This run uses the IHP SG13G2 PDK with a modified .lib file. The gates' delay, capacitance and power values were changed, so the results differ from those of the original IHP SG13G2. The other PDK files (.lef, .gds, wire RC) are unchanged.

### src/rtl/event_collect_8to1.sv
// Collects eight asynchronous event lines into one valid/ready stream of channel indices.
// Events are synchronised, edge- or level-detected, held as pending flags, and granted round-robin.
module event_collect_8to1 #(
   parameter int SYNC_STAGES = 2,
   parameter int EDGE_DETECT = 1,
   parameter int OVF_W       = 8
) (
   input  logic             clk,
   input  logic             rst_n,
   input  logic             in0,
   input  logic             in1,
   input  logic             in2,
   input  logic             in3,
   input  logic             in4,
   input  logic             in5,
   input  logic             in6,
   input  logic             in7,
   input  logic             out_ready,
   input  logic             clr_ovf,
   output logic             out_valid,
   output logic [2:0]       out_sel,
   output logic [7:0]       pending,
   output logic [OVF_W-1:0] overflow_cnt
);

   // state   | meaning
   // IDLE    | nothing presented; pick next pending channel round-robin
   // PRESENT | out_sel presented with out_valid=1 until out_ready
   typedef enum logic {IDLE, PRESENT} state_t;

   state_t           state_q, state_d;
   logic [7:0]       in_vec, synced, prev_q, evt, clear, lost;
   logic [7:0]       pending_q, pending_d;
   logic [7:0]       sync_q [SYNC_STAGES];
   logic [2:0]       sel_q, sel_d, last_grant_q, last_grant_d, pick, idx;
   logic             found;
   logic [OVF_W-1:0] ovf_q;

   assign in_vec = {in7, in6, in5, in4, in3, in2, in1, in0};

   always_ff @(posedge clk or negedge rst_n) begin
      if (!rst_n) begin
         for (int s = 0; s < SYNC_STAGES; s++) sync_q[s] <= '0;
         prev_q <= '0;
      end else begin
         sync_q[0] <= in_vec;
         for (int s = 1; s < SYNC_STAGES; s++) sync_q[s] <= sync_q[s-1];
         prev_q <= synced;
      end
   end

   assign synced = sync_q[SYNC_STAGES-1];
   assign evt    = (EDGE_DETECT != 0) ? (synced & ~prev_q) : synced;

   // A set landing on the clearing handshake wins, so the event is kept rather than lost.
   assign clear     = (state_q == PRESENT && out_ready) ? (8'b1 << sel_q) : 8'b0;
   assign pending_d = (pending_q & ~clear) | evt;
   assign lost      = (EDGE_DETECT != 0) ? (evt & pending_q & ~clear) : 8'b0;

   always_comb begin
      pick  = last_grant_q;
      found = 1'b0;
      idx   = '0;
      for (int k = 1; k <= 8; k++) begin
         idx = last_grant_q + 3'(k);
         if (!found && pending_q[idx]) begin
            pick  = idx;
            found = 1'b1;
         end
      end
   end

   always_comb begin
      state_d      = state_q;
      sel_d        = sel_q;
      last_grant_d = last_grant_q;
      case (state_q)
         IDLE: begin
            if (found) begin
               sel_d   = pick;
               state_d = PRESENT;
            end
         end
         PRESENT: begin
            if (out_ready) begin
               last_grant_d = sel_q;
               state_d      = IDLE;
            end
         end
         default: state_d = IDLE;
      endcase
   end

   always_ff @(posedge clk or negedge rst_n) begin
      if (!rst_n) begin
         state_q      <= IDLE;
         sel_q        <= '0;
         last_grant_q <= 3'd7;
         pending_q    <= '0;
      end else begin
         state_q      <= state_d;
         sel_q        <= sel_d;
         last_grant_q <= last_grant_d;
         pending_q    <= pending_d;
      end
   end

   always_ff @(posedge clk or negedge rst_n) begin
      if (!rst_n) begin
         ovf_q <= '0;
      end else if (clr_ovf) begin
         ovf_q <= '0;
      end else if ((|lost) && !(&ovf_q)) begin
         ovf_q <= ovf_q + 1'b1;
      end
   end

   assign out_valid    = (state_q == PRESENT);
   assign out_sel      = sel_q;
   assign pending      = pending_q;
   assign overflow_cnt = ovf_q;

endmodule
### config.mk
export PLATFORM = ihp-sg13g2
export DESIGN_NAME = event_collect_8to1
export DESIGN_NICKNAME = d
export VERILOG_FILES = /design/src/rtl/event_collect_8to1.sv
export SDC_FILE = /design/constraint.sdc
export NUM_CORES = 1
export LEC_CHECK = 0
export ABC_AREA = 1
export BUFFER_PORTS_ARGS = -buffer_cell sg13g2_buf_4
export CAP_MARGIN = 0
export CORE_MARGIN = 20
export CORE_UTILIZATION = 40
export DETAILED_ROUTE_END_ITERATION = 6
export GPL_TIMING_DRIVEN = 1
export HOLD_SLACK_MARGIN = 0.06
export LIB_FILES = /design/modified/sg13g2_stdcell_typ_1p20V_25C.lib
export PLACE_DENSITY = 0.67
export SLEW_MARGIN = 15
export SYNTH_ARGS = -nofsm -noshare
export SYNTH_HDL_FRONTEND = slang
export SYNTH_SLANG_ARGS = --single-unit
### constraint.sdc
create_clock -name clk -period 2 [get_ports clk]
set_input_delay 0.1 -clock clk [delete_from_list [all_inputs] [get_ports clk]]
set_output_delay 0.1 -clock clk [all_outputs]
set_load 0.02 [all_outputs]
### ihp-sg13g2_excerpts/config.mk
# Some lines of ihp-sg13g2/config.mk
# The design's config.mk overrides what is set with ?=.
export DONT_USE_CELLS += \
sg13g2_lgcp_1 \
sg13g2_sighold \
sg13g2_slgcp_1 \
sg13g2_dfrbp_2
export IO_PLACER_V ?= Metal2
export IO_PLACER_H ?= Metal3
export CORE_MARGIN ?= 17.5
export PLACE_DENSITY ?= 0.65
export MIN_ROUTING_LAYER    ?= Metal2
export MAX_ROUTING_LAYER    ?= Metal5
### ihp-sg13g2_excerpts/tech.lef
# Some lines of ihp-sg13g2/lef/sg13g2_tech.lef
LAYER Metal2
  TYPE ROUTING ;
  DIRECTION VERTICAL ;
  PITCH 0.48 ;
  WIDTH 0.20 ;
END Metal2
LAYER Metal3
  TYPE ROUTING ;
  DIRECTION HORIZONTAL ;
  PITCH 0.42 ;
  WIDTH 0.20 ;
END Metal3
LAYER Metal4
  TYPE ROUTING ;
  DIRECTION VERTICAL ;
  PITCH 0.48 ;
  WIDTH 0.20 ;
END Metal4
LAYER Metal5
  TYPE ROUTING ;
  DIRECTION HORIZONTAL ;
  PITCH 0.42 ;
  WIDTH 0.20 ;
END Metal5
# Some lines of ihp-sg13g2/lef/sg13g2_stdcell.lef
SITE CoreSite
  CLASS CORE ;
  SIZE 0.48 BY 3.78 ;
END CoreSite
### ihp-sg13g2_excerpts/setRC.tcl
# Some lines of ihp-sg13g2/setRC.tcl
# kohm/um and pF/um, for estimates until the routed wires are extracted.
set_layer_rc -layer Metal2 -resistance 2.53519E-03 -capacitance 1.69121E-04
set_layer_rc -layer Metal3 -resistance 1.54329E-03 -capacitance 1.82832E-04
set_layer_rc -layer Metal4 -resistance 6.31424E-04 -capacitance 1.66454E-04
set_layer_rc -layer Metal5 -resistance 6.84051E-04 -capacitance 8.57431E-05
set_wire_rc -signal -resistance 2.07259E-03 -capacitance 1.73072E-04
set_wire_rc -clock -resistance 2.48603E-03 -capacitance 1.44812E-04
### ihp-sg13g2_excerpts/modified/cells.lib
/* modified .lib (not the original values) */
/* Excerpt of the modified library that the flow read. Cells: for some kinds of gate, the type with
   the most total area after synthesis of run 1. Some cells of the worst setup path after synthesis
   of run 1 are included. Delay tables are given for some arcs of that path, cut to the rows and
   columns near its slews and loads. Of an arc's conditions, only those that set its delay on the
   path are kept. The other tables are samples, cut to their first index points. Other cells,
   attributes and tables are omitted. */
/* /design/modified/sg13g2_stdcell_typ_1p20V_25C.lib (modified) */
library (sg13g2_stdcell_typ_1p20V_25C) {
  delay_model : table_lookup;
  capacitive_load_unit (1,pf);
  leakage_power_unit : "1pW";
  time_unit : "1ns";
  voltage_unit : "1V";
  nom_voltage : 1.2;
  power_lut_template (POWER_7x7ds1) {
    variable_1 : input_transition_time;
    variable_2 : total_output_net_capacitance;
  }
  lu_table_template (TIMING_DELAY_7x7ds1) {
    variable_1 : input_net_transition;
    variable_2 : total_output_net_capacitance;
  }
  power_lut_template (passive_POWER_7x1ds1) {
    variable_1 : input_transition_time;
  }
  cell (sg13g2_a21oi_1) {
    area : 9.072;
    cell_leakage_power : 303.364;
    pin (Y) {
      direction : "output";
      function : "!((A1*A2)+B1)";
      timing () {
        related_pin : "B1";
        timing_sense : negative_unate;
        timing_type : combinational;
        when : "(A1 * !A2)";
        cell_fall (TIMING_DELAY_7x7ds1) {
          index_1 ("0.0186, 0.0966");
          index_2 ("0.001, 0.0234");
          values ( \
            "0.0293847, 0.0981461", \
            "0.058144, 0.15909" \
          );
        }
      }
    }
    pin (A1) {
      direction : "input";
      capacitance : 0.00244128;
      rise_capacitance : 0.0024186;
      fall_capacitance : 0.00246396;
    }
    pin (A2) {
      direction : "input";
      capacitance : 0.00247009;
      rise_capacitance : 0.00250761;
      fall_capacitance : 0.00243256;
    }
    pin (B1) {
      direction : "input";
      capacitance : 0.00233141;
      rise_capacitance : 0.00238853;
      fall_capacitance : 0.00227431;
    }
  }
  cell (sg13g2_and2_1) {
    area : 9.072;
    cell_leakage_power : 276.596;
    pin (X) {
      direction : "output";
      function : "(A*B)";
      timing () {
        related_pin : "A";
        timing_sense : positive_unate;
        timing_type : combinational;
        cell_rise (TIMING_DELAY_7x7ds1) {
          index_1 ("0.0186, 0.0966");
          index_2 ("0.001, 0.0234");
          values ( \
            "0.11801, 0.240446", \
            "0.175307, 0.299476" \
          );
        }
      }
    }
    pin (A) {
      direction : "input";
      capacitance : 0.00223745;
      rise_capacitance : 0.00223905;
      fall_capacitance : 0.00223585;
    }
    pin (B) {
      direction : "input";
      capacitance : 0.00223179;
      rise_capacitance : 0.00227876;
      fall_capacitance : 0.00218481;
    }
  }
  cell (sg13g2_buf_16) {
    area : 45.36;
    cell_leakage_power : 3574.31;
    pin (X) {
      direction : "output";
      function : "A";
      timing () {
        related_pin : "A";
        timing_sense : positive_unate;
        timing_type : combinational;
        cell_rise (TIMING_DELAY_7x7ds1) {
          index_1 ("0.0186, 0.0966, 0.174");
          index_2 ("0.001, 0.3744");
          values ( \
            "0.0559696, 0.129942", \
            "0.09361, 0.168776", \
            "0.118026, 0.195208" \
          );
        }
      }
    }
    pin (A) {
      direction : "input";
      capacitance : 0.0185844;
      rise_capacitance : 0.018896;
      fall_capacitance : 0.0182728;
    }
  }
  cell (sg13g2_dfrbpq_1) {
    area : 48.9888;
    cell_leakage_power : 867.877;
    pin (Q) {
      direction : "output";
      function : "IQ";
      timing () {
        related_pin : "CLK";
        timing_sense : non_unate;
        timing_type : rising_edge;
        cell_rise (TIMING_DELAY_7x7ds1) {
          index_1 ("0.0186, 0.0966, 0.174");
          index_2 ("0.001, 0.0234");
          values ( \
            "0.293867, 0.416525", \
            "0.3645, 0.48824", \
            "0.412758, 0.53627" \
          );
        }
      }
    }
    pin (CLK) {
      direction : "input";
      capacitance : 0.00299125;
      rise_capacitance : 0.0032069;
      fall_capacitance : 0.00273967;
      internal_power () {
        rise_power (passive_POWER_7x1ds1) {
          index_1 ("0.0186, 0.0966");
          values ( \
            "0.0165702, 0.0159907" \
          );
        }
      }
    }
    pin (D) {
      direction : "input";
      capacitance : 0.00153319;
      rise_capacitance : 0.00152229;
      fall_capacitance : 0.0015441;
    }
    pin (RESET_B) {
      direction : "input";
      capacitance : 0.00549359;
      rise_capacitance : 0.00550432;
      fall_capacitance : 0.00548465;
    }
    ff (IQ,IQN) {
      clear : "RESET_B'";
      clocked_on : "CLK";
      next_state : "D";
    }
  }
  cell (sg13g2_inv_1) {
    area : 5.4432;
    cell_leakage_power : 142.387;
    pin (Y) {
      direction : "output";
      function : "!(A)";
    }
    pin (A) {
      direction : "input";
      capacitance : 0.00232263;
      rise_capacitance : 0.00236455;
      fall_capacitance : 0.00228073;
    }
  }
  cell (sg13g2_inv_8) {
    area : 18.144;
    pin (Y) {
      direction : "output";
      function : "!(A)";
      timing () {
        related_pin : "A";
        timing_sense : negative_unate;
        timing_type : combinational;
        cell_fall (TIMING_DELAY_7x7ds1) {
          index_1 ("0.0186, 0.0966");
          index_2 ("0.001, 0.1872");
          values ( \
            "0.0172121, 0.0780996", \
            "0.0335716, 0.127317" \
          );
        }
      }
    }
    pin (A) {
      direction : "input";
      capacitance : 0.0181851;
      rise_capacitance : 0.0185102;
      fall_capacitance : 0.0178599;
    }
  }
  cell (sg13g2_nand2_1) {
    area : 7.2576;
    cell_leakage_power : 215.301;
    pin (Y) {
      direction : "output";
      function : "!(A*B)";
    }
    pin (A) {
      direction : "input";
      capacitance : 0.0024819;
      rise_capacitance : 0.00251777;
      fall_capacitance : 0.00244603;
    }
    pin (B) {
      direction : "input";
      capacitance : 0.00256118;
      rise_capacitance : 0.00266259;
      fall_capacitance : 0.00245977;
    }
  }
  cell (sg13g2_nand2_2) {
    area : 10.8864;
    pin (Y) {
      direction : "output";
      function : "!(A*B)";
      timing () {
        related_pin : "A";
        timing_sense : negative_unate;
        timing_type : combinational;
        cell_fall (TIMING_DELAY_7x7ds1) {
          index_1 ("0.0186, 0.0966, 0.174, 0.3294");
          index_2 ("0.001, 0.0468, 0.078");
          values ( \
            "0.0458023, 0.212004, 0.321725", \
            "0.0802959, 0.28031, 0.391365", \
            "0.099758, 0.339641, 0.457509", \
            "0.125954, 0.432988, 0.570776" \
          );
        }
      }
    }
    pin (A) {
      direction : "input";
      capacitance : 0.00480879;
      rise_capacitance : 0.00488843;
      fall_capacitance : 0.00472917;
    }
    pin (B) {
      direction : "input";
      capacitance : 0.00491329;
      rise_capacitance : 0.00511899;
      fall_capacitance : 0.0047076;
    }
  }
  cell (sg13g2_nor2_1) {
    area : 7.2576;
    cell_leakage_power : 216.43;
    pin (Y) {
      direction : "output";
      function : "!(A+B)";
      timing () {
        related_pin : "A";
        timing_sense : negative_unate;
        timing_type : combinational;
        cell_rise (TIMING_DELAY_7x7ds1) {
          index_1 ("0.0186, 0.0966");
          index_2 ("0.001, 0.0234, 0.039");
          values ( \
            "0.0423674, 0.174646, 0.265323", \
            "0.0662667, 0.20608, 0.297062" \
          );
        }
      }
      internal_power () {
        related_pin : "B";
        rise_power (POWER_7x7ds1) {
          index_1 ("0.0186, 0.0966");
          index_2 ("0.001, 0.0234, 0.039");
          values ( \
            "0.00199674, 0.00237021, 0.00237245", \
            "0.00192217, 0.00214379, 0.00217554" \
          );
        }
      }
    }
    pin (A) {
      direction : "input";
      capacitance : 0.00343597;
      rise_capacitance : 0.00340376;
      fall_capacitance : 0.00346817;
    }
    pin (B) {
      direction : "input";
      capacitance : 0.00329854;
      rise_capacitance : 0.00338183;
      fall_capacitance : 0.00321523;
    }
  }
  cell (sg13g2_o21ai_1) {
    area : 9.072;
    cell_leakage_power : 191.226;
    pin (Y) {
      direction : "output";
      function : "!((A1+A2)*B1)";
      timing () {
        related_pin : "A2";
        timing_sense : negative_unate;
        timing_type : combinational;
        cell_rise (TIMING_DELAY_7x7ds1) {
          index_1 ("0.0186, 0.0966");
          index_2 ("0.001, 0.0234, 0.039");
          values ( \
            "0.0596535, 0.220691, 0.330211", \
            "0.0896553, 0.257032, 0.36691" \
          );
        }
      }
      internal_power () {
        related_pin : "B1";
        rise_power (POWER_7x7ds1) {
          index_1 ("0.0186, 0.0966, 0.174");
          index_2 ("0.001, 0.0234, 0.039");
          values ( \
            "0.00203685, 0.00265452, 0.00264535", \
            "0.00185239, 0.00237064, 0.00241751", \
            "0.00203072, 0.00219666, 0.00236066" \
          );
        }
      }
    }
    pin (A1) {
      direction : "input";
      capacitance : 0.00343898;
      rise_capacitance : 0.00353346;
      fall_capacitance : 0.0033445;
    }
    pin (A2) {
      direction : "input";
      capacitance : 0.00340741;
      rise_capacitance : 0.00359809;
      fall_capacitance : 0.00321673;
    }
    pin (B1) {
      direction : "input";
      capacitance : 0.00327382;
      rise_capacitance : 0.00336561;
      fall_capacitance : 0.00318203;
    }
  }
  cell (sg13g2_xnor2_1) {
    area : 14.5152;
    cell_leakage_power : 428.487;
    pin (Y) {
      direction : "output";
      function : "!(A^B)";
      timing () {
        related_pin : "B";
        timing_sense : non_unate;
        timing_type : combinational;
        cell_rise (TIMING_DELAY_7x7ds1) {
          index_1 ("0.0186, 0.0966");
          index_2 ("0.001, 0.0234, 0.039");
          values ( \
            "0.04714, 0.18021, 0.270233", \
            "0.0754391, 0.216223, 0.306536" \
          );
        }
      }
    }
    pin (A) {
      direction : "input";
      capacitance : 0.00545314;
      rise_capacitance : 0.00548533;
      fall_capacitance : 0.00542094;
    }
    pin (B) {
      direction : "input";
      capacitance : 0.00493566;
      rise_capacitance : 0.00495632;
      fall_capacitance : 0.004915;
    }
  }
}
Results with the modified .lib:
# Use of the excerpt's cells after synthesis of run 1
# synth_cells_by_type
cell_type,n,area_um2
dfrbpq_1,47,2302.5
nor2_1,69,500.8
o21ai_1,26,235.9
inv_1,36,196.0
nand2_1,14,101.6
buf_16,2,90.7
xnor2_1,6,87.1
a21oi_1,9,81.6
nand2_2,2,21.8
inv_8,1,18.1
and2_1,1,9.1
types not in the excerpt (10),59,582.4
total,272,4227.6

# Worst setup path after synthesis of run 1, arc by arc
# No wires, ideal clock.
# synth_launch
path_type,reg2reg
launch_clk_at_ns,0.0000
# synth_arcs
cell_type,pins,edges,input_slew_ns,fanout,output_load_pF,arc_delay_ns
dfrbpq_1,CLK to Q,rise to rise,0.0000,1,0.0189,0.3748
buf_16,A to X,rise to rise,0.1614,6,0.0553,0.1252
inv_8,A to Y,rise to fall,0.0341,10,0.0378,0.0338
nor2_2,A to Y,fall to rise,0.0250,1,0.0050,0.0538
xnor2_1,B to Y,rise to rise,0.0475,5,0.0142,0.1376
nor3_1,C to Y,rise to fall,0.1604,2,0.0067,0.0813
nor2_1,A to Y,fall to rise,0.0563,2,0.0086,0.1004
nand2_2,B to Y,rise to fall,0.0940,3,0.0118,0.1369
nor3_2,C to Y,fall to rise,0.0893,4,0.0123,0.1209
nand2_2,A to Y,rise to fall,0.1221,1,0.0032,0.0970
o21ai_1,A2 to Y,fall to rise,0.0675,7,0.0198,0.2167
nand2b_1,A_N to Y,rise to rise,0.2330,1,0.0024,0.2012
a21oi_1,B1 to Y,rise to fall,0.0785,1,0.0032,0.0607
nor2b_1,A to Y,fall to rise,0.0627,1,0.0015,0.0520
# synth_capture
arrival_time_ns,1.7923
required_ns,1.7695
setup_slack_ns,-0.0228

Results with the modified .lib:
==> out/qor.csv, run 1 <==
metric,value,unit
leading area contributor after synthesis,dfrbpq_1,
Worst Setup End Kind,flip-flop,
setup slack after layout,-100,ps
via-per-instance ratio,5.37,
H-tree depth,3,
starting density of the core,42.1,%
share of cells above drive strength 1,29.2,%
Root Buffer,buf_4,
end point of the critical path,out_sel[1],
placed insts,349,
Synth Cell Area,4230,um2
Filler cells,577,
routed len/inst,20.1,um
slowest library cell on the worst path,dfrbpq_2,
clock-pin slew of the registers on the worst-case setup and hold paths,50,ps
antenna violations before repair,0,
most frequent cells in the layout,"buf_1 (70), nor2_1 (43), dfrbpq_1 (42)",
Synth top area share,54.5,%
post-detailed-routing wire length,8170,um
Yosys Warn Count,1,
Final min period,2100,ps
worst relative slew slack,90.0,%
IO Port Bufs,31,
failing checks,setup timing,
CTS max path bufs,2,
first-pass GRT wire length,12700,um
setup_tns,-336,ps
design area,5780,um2
critical setup path kind,flip-flop to flip-flop,
Final Hold Vio Count,0,
reg2reg path depth,15,
Fmax,476,MHz
Worst path max stage delay,390,ps
clock sink count,47,
dpl cell area,4940,um2
# IOs,32,
HPWL Detailed,5960,um
ANT cells,0,
Detailed Routing Iterations Pass 1,4,
Seq pwr share,49.1,%
sequential area share after synthesis,54.5,%
final core utilization,57.6,%
crit path max fanout,7,
core area,10000,um2
hold crit path type,input pin to async pin,
Post-Syn Area per Cell,15.5,um2
fin cells,407,
NetSw,1.43,mW
max-slew violations,0,
Internal,3.18,mW
post-synth cell types,21,
GR Overflow Total,0,
gr usage total,5.60,%
CTS Buf Count,9,
Post-route DRC,0,
via count,2185,
RSZ-0062 raised after global routing,yes,
r2r startpoint,last_grant_q[0],
max-fanout violation count,0,
Die X,143,um
Seq. cell area,2310,um2
Mapped Nets,284,
P&R area growth vs syn,36.8,%
cells along the critical path,"buf_8, xnor2_1, buf_1, nor2_2, nor3_2, nor2_2, o21ai_1, nor3_2, buf_1, nand2_2, o21ai_1, buf_2, buf_1, nor3_2, nor2b_1",
fin nets,414,
crit start category,flip-flop,
vias in the first global route,2126,
post-route ant nets,0,
VDD IR max,0.00693,V
Placer Congestion,0.504,
CTS tree,done,
"commonest non-fill, non-tap cell in the layout",buf_1,
slew at the pin closest to its max-slew limit,251,ps
switching share of power,30.9,%
Area contributors post-synth,"dfrbpq_1 (54%), nor2_1 (12%), nor3_1 (6.9%), o21ai_1 (5.6%), inv_1 (4.6%)",
Mapped Cells,272,
R2R setup slack,-100,ps
Crit Reg-Reg Endpoint,out_sel[1],
die height,143,um
clock power share,8.3,%
"FF+latch count, synth",47,
largest net degree at the start of global routing,9,
Max Cap Violations,0,
crit path DAT,2120,ps
Die Area,20400,um2
worst skew pair latency,240,ps
Gate power share,42.7,%
Tapcell Cnt,0,
area of the multi-input gates,1800,um2
num rows,26,
Final Skew,8.71,ps
worst setup path start,last_grant_q[0],
DP Worst Slack,-113,ps
Final setup viols,4,
DRT iter0 DRCs,123,
Worst Path Required,2020,ps
fin crit share,105,%
P_leak,752,nW
status,finished with violations,
PwrDens,797,nW/um2
-- stage by stage --
step / power [mW] / hold WS [ps]
floorplan: 3.28 / 161
finish: 4.61 / 145
global placement: 3.74 / 225
CTS: 4.47 / 134
detailed placement: 3.76 / 225
global route: 4.86 / 122
-- layer usage --
layer / GRT usage [%] / wire length, um / vias to the layer above
Metal5: 0 / 0 / -
Metal3: 7.47 / 2970 / 67
Metal4: 0.116 / 397 / 0
Metal2: 15.9 / 4810 / 944
Metal1: - / - / 1174
-- power by group through the flow --
stage	combinational [mW]	clock [mW]	sequential, mW
2_1_floorplan	0.959	0	2.32
3_3_place_gp	1.47	0	2.27
3_5_place_dp	1.49	0	2.27
4_1_cts	1.81	0.397	2.26
5_1_grt	2.15	0.427	2.28
6_report	1.97	0.382	2.26
-- timing repair --
item,CTS,global route
endpoints found under the setup margin,10,11
setup buffers,25,8
hold buffers,10,0
endpoints found under the hold margin,15,0
cloned,0,0
gates resized for setup,40,26
pin swaps,20,16
-- sequential cells by signal, indices dropped and copies added, names as in the netlist --
signal / flops
sync_q: 8
out_sel: 3
prev_q: 8
synced: 8
last_grant_q: 3
pending: 8
overflow_cnt: 8
out_valid: 1
-- worst max-delay path, delay by kind of cell (launching register included) --
kind                      cells  cell delay (ps)
buffers and inverters         5              550
xor gates and xnor gates      1              170
DFF                           1              390
and+or+nand+nor               7              550
AOI/OAI and AO/OA             2              230
-- synthesized netlist by cell type --
cell,count
nand2_2,2
dfrbpq_1,47
inv_8,1
inv_1,36
nand2_1,14
a21oi_1,9
inv_2,1
nor3_1,32
and2_1,1
nand2b_1,1
xnor2_1,6
xor2_1,1
nor4_1,2
buf_8,1
nor2_1,69
nor2_2,5
buf_16,2
o21ai_1,26
nand4_1,1
nor2b_1,13
nor3_2,2
-- cells by family after synthesis --
group                  share of synthesized area, %
AND/OR/NAND/NOR                                27.7
flip-flops                                     54.5
buffers and inverters                          7.94
AO/OA/AOI/OAI                                  7.51
XOR/XNOR                                       2.40
-- worst min path at each step --
| stage | startpoint | endpoint |
|---|---|---|
| 3_5_place_dp | in2 | sync_q[10] |
| 4_1_cts | rst_n | overflow_cnt[4] |
| 3_3_place_gp | in2 | sync_q[10] |
| 6_report | rst_n | overflow_cnt[4] |
| 5_1_grt | rst_n | overflow_cnt[4] |
| 2_1_floorplan | in2 | sync_q[10] |
-- layout make-up --
cell class	count	share of cell area, %
repair buffers	122	21.9
clock buffers	10	2.42
inverters	38	4.05
flip-flops and latches	47	40.0
multi-input cells	184	31.1
clock inverters	6	0.565
Note: power is estimated with default switching activity, not from simulation.
==> inputs of run 2 (changes only) <==
Settings changed: PLACE_DENSITY 0.67 to not set, PLACE_DENSITY_LB_ADDON set to 0.15.
Results with the modified .lib:
==> run 2 against run 1 <==
Effect of this change: the run still ends with setup timing unresolved; die area is the same; register-to-register slack gained 70 ps; final area shrank 2.2%; sequential cell count is the same; wire length shrank 4.6%; largest power group unchanged; global-route usage shrank 0.20 points; combinational power shrank 6%; clock-buffer cell count is the same; critical endpoint is now out_sel[0]; utilization shrank 1.2 points; clock power is essentially flat; total power shrank 2.4%.
==> out/qor.csv, run 2 (synthesis results as in run 1) <==
metric,value,unit
VDD IR max,0.00957,V
P&R area growth vs syn,33.9,%
first-pass GRT wire length,12100,um
fin crit share,102,%
post-route ant nets,0,
worst relative slew slack,88.5,%
via-per-instance ratio,5.15,
Post-route DRC,0,
Max Cap Violations,0,
setup slack after layout,-33.9,ps
HPWL Detailed,6130,um
DRT iter0 DRCs,97,
Worst Path Required,2000,ps
Detailed Routing Iterations Pass 1,4,
max-fanout violation count,0,
CTS tree,done,
PwrDens,795,nW/um2
share of cells above drive strength 1,26.4,%
worst skew pair latency,230,ps
status,finished with violations,
RSZ-0062 raised after global routing,yes,
crit start category,flip-flop,
IO Port Bufs,31,
final core utilization,56.3,%
r2r startpoint,last_grant_q[0],
num rows,26,
vias in the first global route,2030,
max-slew violations,0,
clock-pin slew of the registers on the worst-case setup and hold paths,50,ps
Fmax,492,MHz
slew at the pin closest to its max-slew limit,288,ps
starting density of the core,42.1,%
busiest grt layer,Metal2,
grt Metal3 use,7.24,%
worst setup path start,last_grant_q[0],
crit path DAT,2030,ps
H-tree depth,3,
CTS max path bufs,2,
GR Metal4 Demand/Resource,0.186,%
gr usage total,5.41,%
Placer Congestion,0.478,
Final Hold Vio Count,0,
P_leak,779,nW
total power,4.50,mW
GR Overflow Total,0,
fin cells,397,
Metal2 Usage GRT,15.2,%
hold crit path type,input pin to async pin,
fin nets,404,
# IOs,32,
post-detailed-routing wire length,7790,um
failing checks,setup timing,
Die Area,20400,um2
antenna violations before repair,0,
DP Worst Slack,-131,ps
die height,143,um
core area,10000,um2
Final setup viols,3,
crit path max fanout,7,
ANT cells,0,
"commonest non-fill, non-tap cell in the layout",buf_1,
routed len/inst,19.6,um
Filler cells,561,
critical setup path kind,flip-flop to flip-flop,
via count,2044,
Die X,143,um
CTS Buf Count,9,
Tapcell Cnt,0,
Final min period,2030,ps
setup_tns,-72.7,ps
Worst Setup End Kind,flip-flop,
Final Skew,5.13,ps
placed insts,361,
clock sink count,47,
largest net degree at the start of global routing,9,
most frequent cells in the layout,"buf_1 (61), nor2_1 (51), dfrbpq_1 (43)",
Root Buffer,buf_4,
-- run 2: changes by cell type in the layout (fill, tap and decap cells not counted), moves of 2 or more --
| cell | previous run | this run |
|---|---|---|
| buf_4 | 40 | 42 |
| buf_2 | 9 | 7 |
| buf_1 | 70 | 61 |
| nor2_1 | 43 | 51 |
| nand2_1 | 8 | 11 |
| nor3_1 | 22 | 24 |
| nand2_2 | 8 | 5 |
| nor2_2 | 31 | 23 |
| nor3_2 | 12 | 10 |
-- run 2: timing repair --
| action | 4_1_cts | 5_1_grt |
|---|---|---|
| hold buffers | 9 | 1 |
| setup buffers | 2 | 8 |
| setup endpoints to repair | 9 | 12 |
| hold endpoints to repair | 16 | 1 |
| pin swaps | 0 | 13 |
| gates resized for setup | 7 | 38 |
-- run 2: power by group --
group	internal (mW)	switching [mW]
clock network	0.172	0.208
logic	0.800	1.05
registers	2.17	0.0963
-- run 2: final timing paths --
| path | cells past startpoint | endpoint | slack, ps |
|---|---|---|---|
| max | 17 | out_sel[0] | -30 |
| max in group asynchronous | 3 | overflow_cnt[1] | 1260 |
| max reg2reg | 17 | out_sel[0] | -30 |
| min reg2reg | 0 | synced[5] | 380 |
| min in group clk | 2 | sync_q[8] | 360 |
| min | 1 | overflow_cnt[5] | 150 |
-- run 2: area by class of cell --
type	count	area, um2	share of cell area [%]
clock buffer	10	140	2.47
clock inverter	6	32.7	0.577
inverter	38	229	4.04
multi-input combinational	184	1760	31.1
sequential	47	2310	40.8
timing repair buffer	112	1190	21.0
-- run 2: routing by layer --
metal	vias to the layer above	routed length [um]
Metal5	-	0
Metal4	0	373
Metal3	44	2740
Metal2	846	4680
Metal1	1154	-
-- run 2: metrics by stage --
stage	hold slack, ps	instance area (um2)
2_1_floorplan	161	4230
3_3_place_gp	225	5030
3_5_place_dp	225	5030
4_1_cts	69.6	5410
5_1_grt	120	5660
6_report	152	5660
-- run 2: worst max-delay path, stage by stage, from the launching register on --
cell,delay (ps)
dfrbpq_2,390
buf_8,100
inv_8,30
buf_4,80
nor2_2,70
nor3_1,70
nor2_2,80
nor2_2,50
nor2_2,70
nand2_2,120
nor3_2,160
inv_2,70
nor3_2,120
buf_1,90
inv_1,50
nand2_2,60
xnor2_1,90
o21ai_1,90
